`config.mk`:
```
export PLATFORM = ihp-sg13g2
export DESIGN_NAME = sensor_frame_tx
export DESIGN_NICKNAME = d
export VERILOG_FILES = /design/src/rtl/sensor_frame_tx.sv
export SDC_FILE = /design/constraint.sdc
export NUM_CORES = 1
export LEC_CHECK = 0
export BUFFER_PORTS_ARGS = -buffer_cell sg13g2_buf_2
export CELL_PAD_IN_SITES_DETAIL_PLACEMENT = 1
export CELL_PAD_IN_SITES_GLOBAL_PLACEMENT = 1
export CORE_ASPECT_RATIO = 1.25
export CORE_MARGIN = 22
export CORE_UTILIZATION = 45
export CTS_CLUSTER_DIAMETER = 100
export CTS_CLUSTER_SIZE = 4
export DETAILED_ROUTE_END_ITERATION = 8
export GPL_ROUTABILITY_DRIVEN = 0
export PLACE_DENSITY_LB_ADDON = 0.1
export SLEW_MARGIN = 20
export SYNTH_ARGS = -nofsm -noshare
export SYNTH_HDL_FRONTEND = slang
export SYNTH_SLANG_ARGS = --single-unit
```
`constraint.sdc`:
```
create_clock -name clk_uart -period 2.4 [get_ports clk_uart]
set_input_delay 0.24 -clock clk_uart [delete_from_list [all_inputs] [get_ports clk_uart]]
set_output_delay 0.24 -clock clk_uart [all_outputs]
set_load 0.03 [all_outputs]
```
`src/rtl/sensor_frame_tx.sv`:
```
// sensor_frame_tx: sensor frame encoder and UART 8N1 transmitter (clk_uart domain).
//
// On an accepted request it snapshots acceleration/direction and sends an 11-byte
// frame LSB first: HEADER, FRAME_TYPE, accel lo/hi, dir lo/hi, four zero bytes,
// then the 8-bit sum of bytes 0..9. The bytes go out back-to-back.
//
// Ports:
//   clk_uart      in   UART-domain clock
//   rst           in   synchronous active-high reset
//   acceleration  in   [15:0] payload word 0, sampled on accept
//   direction     in   [15:0] payload word 1, sampled on accept
//   send          in   level-sampled send request
//   ready         out  1 = idle or finishing; a send this cycle is accepted
//   frame_done    out  one-cycle pulse after the last stop bit
//   txd           out  serial output, idle high
//
// Optional feature: define SENSOR_FRAME_TX_AUTO_EN to add a free-running request
// every AUTO_PERIOD cycles, ORed with send. A request that fires while busy is dropped.
module sensor_frame_tx #(
`ifdef SENSOR_FRAME_TX_AUTO_EN
  parameter int unsigned AUTO_PERIOD  = 200000,
`endif
  parameter int unsigned CLKS_PER_BIT = 16,
  parameter logic [7:0]  HEADER       = 8'h55,
  parameter logic [7:0]  FRAME_TYPE   = 8'h51
) (
  input  logic        clk_uart,
  input  logic        rst,
  input  logic [15:0] acceleration,
  input  logic [15:0] direction,
  input  logic        send,
  output logic        ready,
  output logic        frame_done,
  output logic        txd
);

  localparam int unsigned   CntW     = (CLKS_PER_BIT > 1) ? $clog2(CLKS_PER_BIT) : 1;
  localparam logic [CntW-1:0] CntMax = CntW'(CLKS_PER_BIT - 1);
  localparam logic [3:0]    LastByte = 4'd10;

  typedef enum logic [2:0] {StIdle, StStart, StData, StStop, StDone} state_e;

  state_e            state_q, state_d;
  logic [CntW-1:0]   bit_cnt_q, bit_cnt_d;
  logic [2:0]        bit_idx_q, bit_idx_d;
  logic [3:0]        byte_idx_q, byte_idx_d;
  logic [7:0]        csum_q, csum_d;
  logic [31:0]       payload_q, payload_d;
  logic [7:0]        cur_byte;
  logic              req;
  logic              tick;

`ifdef SENSOR_FRAME_TX_AUTO_EN
  localparam int unsigned AutoW = (AUTO_PERIOD > 1) ? $clog2(AUTO_PERIOD) : 1;

  logic [AutoW-1:0] auto_cnt_q;
  logic             auto_fire;

  assign auto_fire = (auto_cnt_q == AutoW'(AUTO_PERIOD - 1));

  // Free-running; never paused by a busy transmitter.
  always_ff @(posedge clk_uart) begin
    if (rst) begin
      auto_cnt_q <= '0;
    end else if (auto_fire) begin
      auto_cnt_q <= '0;
    end else begin
      auto_cnt_q <= auto_cnt_q + 1'b1;
    end
  end

  assign req = send | auto_fire;
`else
  assign req = send;
`endif

  assign tick = (bit_cnt_q == CntMax);

  // Byte under transmission; the last byte is the running sum of the first ten.
  always_comb begin
    cur_byte = 8'h00;
    case (byte_idx_q)
      4'd0:    cur_byte = HEADER;
      4'd1:    cur_byte = FRAME_TYPE;
      4'd2:    cur_byte = payload_q[7:0];
      4'd3:    cur_byte = payload_q[15:8];
      4'd4:    cur_byte = payload_q[23:16];
      4'd5:    cur_byte = payload_q[31:24];
      4'd10:   cur_byte = csum_q;
      default: cur_byte = 8'h00;
    endcase
  end

  always_comb begin
    state_d    = state_q;
    bit_cnt_d  = bit_cnt_q;
    bit_idx_d  = bit_idx_q;
    byte_idx_d = byte_idx_q;
    csum_d     = csum_q;
    payload_d  = payload_q;
    txd        = 1'b1;
    ready      = 1'b0;
    frame_done = 1'b0;

    unique case (state_q)
      StIdle, StDone: begin
        ready      = 1'b1;
        frame_done = (state_q == StDone);
        state_d    = StIdle;
        if (req) begin
          payload_d  = {direction, acceleration};
          byte_idx_d = '0;
          bit_idx_d  = '0;
          bit_cnt_d  = '0;
          csum_d     = '0;
          state_d    = StStart;
        end
      end
      StStart: begin
        txd = 1'b0;
        if (tick) begin
          bit_cnt_d = '0;
          state_d   = StData;
        end else begin
          bit_cnt_d = bit_cnt_q + 1'b1;
        end
      end
      StData: begin
        txd = cur_byte[bit_idx_q];
        if (tick) begin
          bit_cnt_d = '0;
          bit_idx_d = bit_idx_q + 1'b1;
          if (bit_idx_q == 3'd7) begin
            state_d = StStop;
          end
        end else begin
          bit_cnt_d = bit_cnt_q + 1'b1;
        end
      end
      StStop: begin
        txd = 1'b1;
        if (tick) begin
          bit_cnt_d = '0;
          // Carry out of bit 7 is discarded by the 8-bit add.
          csum_d    = csum_q + cur_byte;
          if (byte_idx_q == LastByte) begin
            state_d = StDone;
          end else begin
            byte_idx_d = byte_idx_q + 1'b1;
            state_d    = StStart;
          end
        end else begin
          bit_cnt_d = bit_cnt_q + 1'b1;
        end
      end
      default: state_d = StIdle;
    endcase
  end

  always_ff @(posedge clk_uart) begin
    if (rst) begin
      state_q    <= StIdle;
      bit_cnt_q  <= '0;
      bit_idx_q  <= '0;
      byte_idx_q <= '0;
      csum_q     <= '0;
      payload_q  <= '0;
    end else begin
      state_q    <= state_d;
      bit_cnt_q  <= bit_cnt_d;
      bit_idx_q  <= bit_idx_d;
      byte_idx_q <= byte_idx_d;
      csum_q     <= csum_d;
      payload_q  <= payload_d;
    end
  end

endmodule

```
==> reports/qor.yml, run 1 <==
cells_and_area:
  insertedDiodeCount: 0
  nets: 549
  syn_to_final_growth_pct: 14.2
  final_layout_size_suffix_gt1_share_pct: 11.9
  stdcell_count: 514
  nFillCells: 915
floorplanning:
  tap_cells: 0
  dieWidth_um: 147
  dieArea_um2: 25400
  num_io_pins: 38
  start_util_pct: 46.7
  coreArea_um2: 12800
  rows: 33
  die_h_um: 173
worst_hold_path:
  hold_class: "in2reg"
clock_tree:
  clock_path_buffers: 2
  cts_tree: "built"
  clkLatencyLatePin_ns: 0.24
  cts-root-buf: "buf_4"
  cts_buffers: 9
  clkTransAtPathRegs_ns: 0.05
  clkSinkCount: 54
  htreeDepth: 3
timing:
  finalWorstSetupSlack_ns: 0.205
  drv_fanout: 0
  fin_crit_sh_pct: 91.4
  hold_viol: 0
  finClkSkew_ns: 0.00915
  maxSlewViolCount: 0
  fin_tns_setup_ns: 0
  clock.fmax_mhz: 456
  tightest_slew_ns: 0.385
  post-route-min-period_ns: 2.19
  setup_viol: 0
  slew_headroom_pct: 84.6
  grt_setup_unrepaired: "false"
placed_design:
  dp.cells: 502
  hpwlAfterDp_um: 10000
  io_buffer_count: 37
  post-place-ws_ns: 0.205
yosys:
  synth_warnings: 1
  synth_seq_cells: 54
  synthFlopType: "dfrbpq_1"
  syn_inst: 404
  synth_area_leaders: "dfrbpq_1 (44%), nand2_1 (11%), a21oi_1 (8.3%), nor2_1 (3.9%), mux2_1 (3.3%)"
  synth_most_common_cell: "nand2_1"
  netlist_area_um2: 5980
  ys_seq_area_share_pct: 44.2
  synth_cell_type_count: 36
  synth_top_cell_by_area: "dfrbpq_1"
  synth_commonest_cells: "nand2_1 (87), a21oi_1 (55), dfrbpq_1 (54)"
  synth_top_area_share_pct: 44.2
  avgSynthCellArea_um2: 14.8
drt:
  drt_iter0_drc: 173
  ant_nets: 0
  num_vias: 3027
  wl_metal2_um: 7210
  viasPerCell: 5.89
  dr_wl_metal4_um: 409
  finalWirelength_um: 12600
  drc: 0
  firstDrtPassIters: 4
  wl_per_cell_um: 24.5
  route.metal3.wl_um: 4950
global_route:
  grt_usage_pct: 6.99
  grt_overflow: 0
  grt_pass1_wl_um: 20300
  grt_pass1_vias: 3150
  grt_max_degree: 9
  antenna_found_initial: 0
critical_path:
  timing.critical_path.fanout_max: 8
  crit_path_end_kind: "output port"
  crit_required_ns: 2.16
  cp-start-kind: "register"
  arrival_ns: 1.95
  worstSetupPathType: "reg2out"
power:
  peakVddDrop_v: 0.00292
  power_leakage_uw: 0.345
  p_per_area_nw_per_um2: 254
outcome:
  status: "finished, final reports clean"
run:
  drv_cap: 0
==> sequential cells by signal (all words and copies together), names as in the netlist <==
name / cells
payload_q: 32
csum_q: 8
bit_cnt_q: 4
byte_idx_q: 4
bit_idx_q: 3
state_q: 3
==> critical path, cell delays in order (launching register included) <==
cell and delay [ns]:
dfrbpq_1 0.28, buf_2 0.17, buf_1 0.16, mux2_1 0.21, a221oi_1 0.21, nand2_1 0.09
o21ai_1 0.06, mux4_1 0.20, nand3b_1 0.10, a21o_1 0.12, buf_2 0.11
==> cell usage in the layout, fill, tap and decap left out <==
| cell | n |
|---|---|
| nand2_1 | 87 |
| a21oi_1 | 55 |
| dfrbpq_1 | 54 |
| tiehi | 54 |
| buf_2 | 38 |
| nor2_1 | 32 |
| buf_1 | 32 |
| o21ai_1 | 20 |
| inv_1 | 13 |
| nand3_1 | 12 |
| mux2_1 | 11 |
| nor3_1 | 11 |
| a22oi_1 | 11 |
| buf_4 | 9 |
| a221oi_1 | 7 |
| nor2b_1 | 7 |
| or2_1 | 6 |
| nand2b_1 | 6 |
| nand3b_1 | 5 |
| xnor2_1 | 5 |
| nand4_1 | 5 |
| a21o_1 | 4 |
| nor4_1 | 4 |
| nand2b_2 | 3 |
| and3_1 | 3 |
| and2_1 | 3 |
| xor2_1 | 3 |
| nor2_2 | 2 |
| nor2b_2 | 2 |
| mux2_2 | 2 |
| and4_1 | 2 |
| nor4_2 | 2 |
| mux4_1 | 1 |
| nand2_2 | 1 |
| or2_2 | 1 |
| or3_2 | 1 |
==> cells by family (layout without fill, tap and decap cells) <==
logic type	count (synthesis)	count (layout)	share of synthesized area, %
multiplexers	14	14	4.64
flip-flops	54	54	44.2
AO/OA/AOI/OAI	97	97	15.9
AND/OR/NAND/NOR	195	195	27.9
other	1	54	0.121
buffers and inverters	35	92	5.25
XOR/XNOR	8	8	1.94
==> per-stage QoR <==
stage	power, uW	area (um^2)	hold slack, ns	utilization [%]
5_1_grt	1800	6830	0.147	53.3
3_3_place_gp	1410	6680	0.288	52.2
4_1_cts	1750	6820	0.154	53.3
2_1_floorplan	1360	6370	0.276	-
6_report	1740	6830	0.162	53.3
3_5_place_dp	1410	6680	0.291	52.2
==> where the power goes <==
part           internal (uW)  switching, uW  total (uW)
Combinational           44.5           75.7         120
Sequential              1260           15.4        1270
Clock                    141            206         348
==> path summary, 6_finish.rpt <==
path	from	to	slack, ns	cells after the start
max	byte_idx_q[0]	txd	0.21	10
min reg2reg	payload_q[1]	payload_q[1]	0.30	2
max reg2reg	byte_idx_q[0]	csum_q[6]	0.24	12
min	acceleration[5]	payload_q[5]	0.16	3
==> repair_timing <==
item / CTS / global route
endpoints found under the setup margin: 0 / 1
resized for setup: 0 / 1
hold buffers: 0 / 0
setup buffers: 0 / 1
==> area by class of cell <==
cell class	instances	area (um^2)	share of cell area, %
Inverter	11	59.9	0.876
Sequential cell	54	2650	38.7
Clock buffer	9	131	1.91
Multi-Input combinational cell	314	3020	44.2
Timing Repair Buffer	70	577	8.44
Tie cell	54	392	5.74
Clock inverter	2	10.9	0.159
==> routing by layer <==
layer / vias up / part of all wire [%] / track usage (%)
Metal2: 1374 / 57 / 19.4
Metal3: 50 / 39 / 9.54
Metal5: - / 0 / 0
Metal4: 0 / 3.3 / 0.143
Metal1: 1603 / - / -
Power figures use the tool's default switching activity.
==> run 2, diff against run 1 <==
--- a/config.mk
+++ b/config.mk
@@ -5,12 +5,12 @@
 export SDC_FILE = /design/constraint.sdc
 export NUM_CORES = 1
 export LEC_CHECK = 0
-export BUFFER_PORTS_ARGS = -buffer_cell sg13g2_buf_2
+export BUFFER_PORTS_ARGS = -buffer_cell sg13g2_buf_4
 export CELL_PAD_IN_SITES_DETAIL_PLACEMENT = 1
 export CELL_PAD_IN_SITES_GLOBAL_PLACEMENT = 1
 export CORE_ASPECT_RATIO = 1.25
 export CORE_MARGIN = 22
-export CORE_UTILIZATION = 45
+export CORE_UTILIZATION = 25
 export CTS_CLUSTER_DIAMETER = 100
 export CTS_CLUSTER_SIZE = 4
 export DETAILED_ROUTE_END_ITERATION = 8
==> run 2 against run 1 <==
  * Core utilization shrank 23 points
  * Non-clock buffer count rose by 2
  * Flip-flop and latch count is the same
  * First-iteration DRC count shrank 39%
  * Highest routed layer unchanged
  * Via count decreased by 1.9%
  * Critical path depth decreased by 1
  * Power rose by 11%
  * Routed wire length rose by 13%
==> reports/qor.yml, run 2 (synthesis gave the netlist of run 1 again) <==
cells_and_area:
  stdcell_count: 516  # +0.39%
  seqCellArea_um2: 2650  # unchanged
  syn_to_final_growth_pct: 19.2
  fin_area_um2: 7130  # +4.4%
  insertedDiodeCount: 0  # unchanged
  utilization_pct: 30.3  # -23 points
  layout_commonest_cell: "nand2_1"
  nets: 551  # +0.36%
  layout_common_cells: "nand2_1 (87), a21oi_1 (55), dfrbpq_1 (54), tiehi (54), buf_4 (37)"
  nFillCells: 1757  # +92%
  largest_reg_flops: 32  # unchanged
  multi_input_area_um2: 3020  # unchanged
  regMostFlops: "payload_q"
  final_layout_size_suffix_gt1_share_pct: 12.2  # +0.34 points
  top_regs: "payload_q: 32 flops, csum_q: 8 flops"
drt:
  drt_iter0_drc: 106  # -39%
  wl_metal2_um: 8030  # +11%
  dr_wl_metal4_um: 278  # -32%
  finalWirelength_um: 14200  # +13%
  num_vias: 2968  # -1.9%
  drc: 0  # unchanged
  route.metal3.wl_um: 5910  # +19%
  ant_nets: 0  # unchanged
  viasPerCell: 5.75  # -2.3%
  wl_per_cell_um: 27.5  # +13%
  firstDrtPassIters: 4  # unchanged
floorplanning:
  num_io_pins: 38  # unchanged
  dieWidth_um: 182  # +24%
  start_util_pct: 25.4  # -21 points
  rows: 45  # +36%
  dieArea_um2: 39600  # +56%
  die_h_um: 217  # +25%
  tap_cells: 0  # unchanged
  coreArea_um2: 23500  # +84%
clock_tree:
  clock_path_buffers: 2  # unchanged
  htreeDepth: 3  # unchanged
  cts-root-buf: "buf_8"
  postCtsSetupBuffers: 0  # unchanged
  postCtsResizedCells: 0  # unchanged
  cts_tree: "built"
  clkSinkCount: 54  # unchanged
  clkLatencyLatePin_ns: 0.19  # -0.05 ns
  cts_hold_buf: 0  # unchanged
  cts_buffers: 9  # unchanged
  clkTransAtPathRegs_ns: 0.04  # about the same
power:
  p_per_area_nw_per_um2: 271  # +6.7%
  peakVddDrop_v: 0.00276  # -5.2%
  power_leakage_uw: 1.00  # +190%
placed_design:
  hpwlAfterDp_um: 11300  # +13%
  dpl_cell_area_um2: 6910  # +3.4%
  dp.cells: 505  # +0.60%
  io_buffer_count: 37  # unchanged
critical_path:
  timing.critical_path.fanout_max: 7  # -1
  arrival_ns: 1.88  # -0.07 ns
  crit_path_end_kind: "output port"
  crit_start: "byte_idx_q[0]"
  path_buf_inv: 3  # unchanged
  slowest_delay_ns: 0.24  # -0.04 ns
  reg2reg_from: "byte_idx_q[3]"
  cp-start-kind: "register"
  path_delay_family: "multiplexers"
  crit_required_ns: 2.16  # about the same
  cp_slowest_cell: "dfrbpq_1"
  path_cells: "buf_2 -> mux2_1 -> a221oi_1 -> buf_1 -> mux2_2 -> mux4_1 -> nand3b_1 -> a21o_1 -> buf_4"
  worstSetupPathType: "reg2out"
timing:
  fin_tns_setup_ns: 0  # unchanged
  slew_headroom_pct: 84.3  # -0.29 points
  hold_viol: 0  # unchanged
  tightest_slew_ns: 0.393  # +0.00731 ns
  setup_viol: 0  # unchanged
  fin_crit_sh_pct: 88.2  # -3.2 points
  post-route-min-period_ns: 2.12  # -0.0772 ns
  drv_fanout: 0  # unchanged
  maxSlewViolCount: 0  # unchanged
  finClkSkew_ns: 0.00786  # -0.00129 ns
  grt_setup_unrepaired: "false"
  clock.fmax_mhz: 472  # +3.6%
outcome:
  status: "finished, final reports clean"
worst_hold_path:
  min_from: "rst"
  hold_class: "in2reg"
global_route:
  grt_pass1_wl_um: 22200  # +9.5%
  grt_max_degree: 9  # unchanged
  grt_usage_pct: 5.04  # -2.0 points
  antenna_found_initial: 0  # unchanged
  grt_overflow: 0  # unchanged
  grt_pass1_vias: 3272  # +3.9%
run:
  drv_cap: 0  # unchanged
==> run 2: final timing paths <==
kind,slack (ns),to,cells past startpoint
hold / removal,0.20,payload_q[1],2
setup reg to reg,0.30,csum_q[7],11
hold reg to reg,0.30,payload_q[11],2
setup / recovery,0.28,txd,9
==> run 2: layout make-up <==
type                    count  share of cell area, %
repair buffers             72                   11.2
multi-input cells         314                   42.3
clock buffers               9                   2.98
tie cells                  54                   5.49
clock inverters             2                  0.153
flip-flops and latches     54                   37.1
inverters                  11                  0.839
==> run 2: layer usage <==
layer	vias to the layer above	track usage, %	share of wire [%]
Metal1	1611	-	-
Metal2	1326	13.3	56
Metal5	-	0	0
Metal4	0	0.0226	2.0
Metal3	31	7.52	42
==> run 2: stage by stage <==
stage	power, uW	setup WS, ns	hold slack, ns
finish	1940	0.283	0.204
global route	2010	0.0957	0.198
CTS	1970	0.258	0.193
detailed placement	1430	0.313	0.295
global placement	1430	0.400	0.294
floorplan	1360	0.618	0.276
==> run 2: where the power goes <==
| group | total (uW) | internal (uW) | switching, uW |
|---|---|---|---|
| clock network | 525 | 279 | 245 |
| logic | 134 | 58.2 | 76.2 |
| registers | 1280 | 1260 | 15.9 |
| total | 1940 | 1600 | 337 |
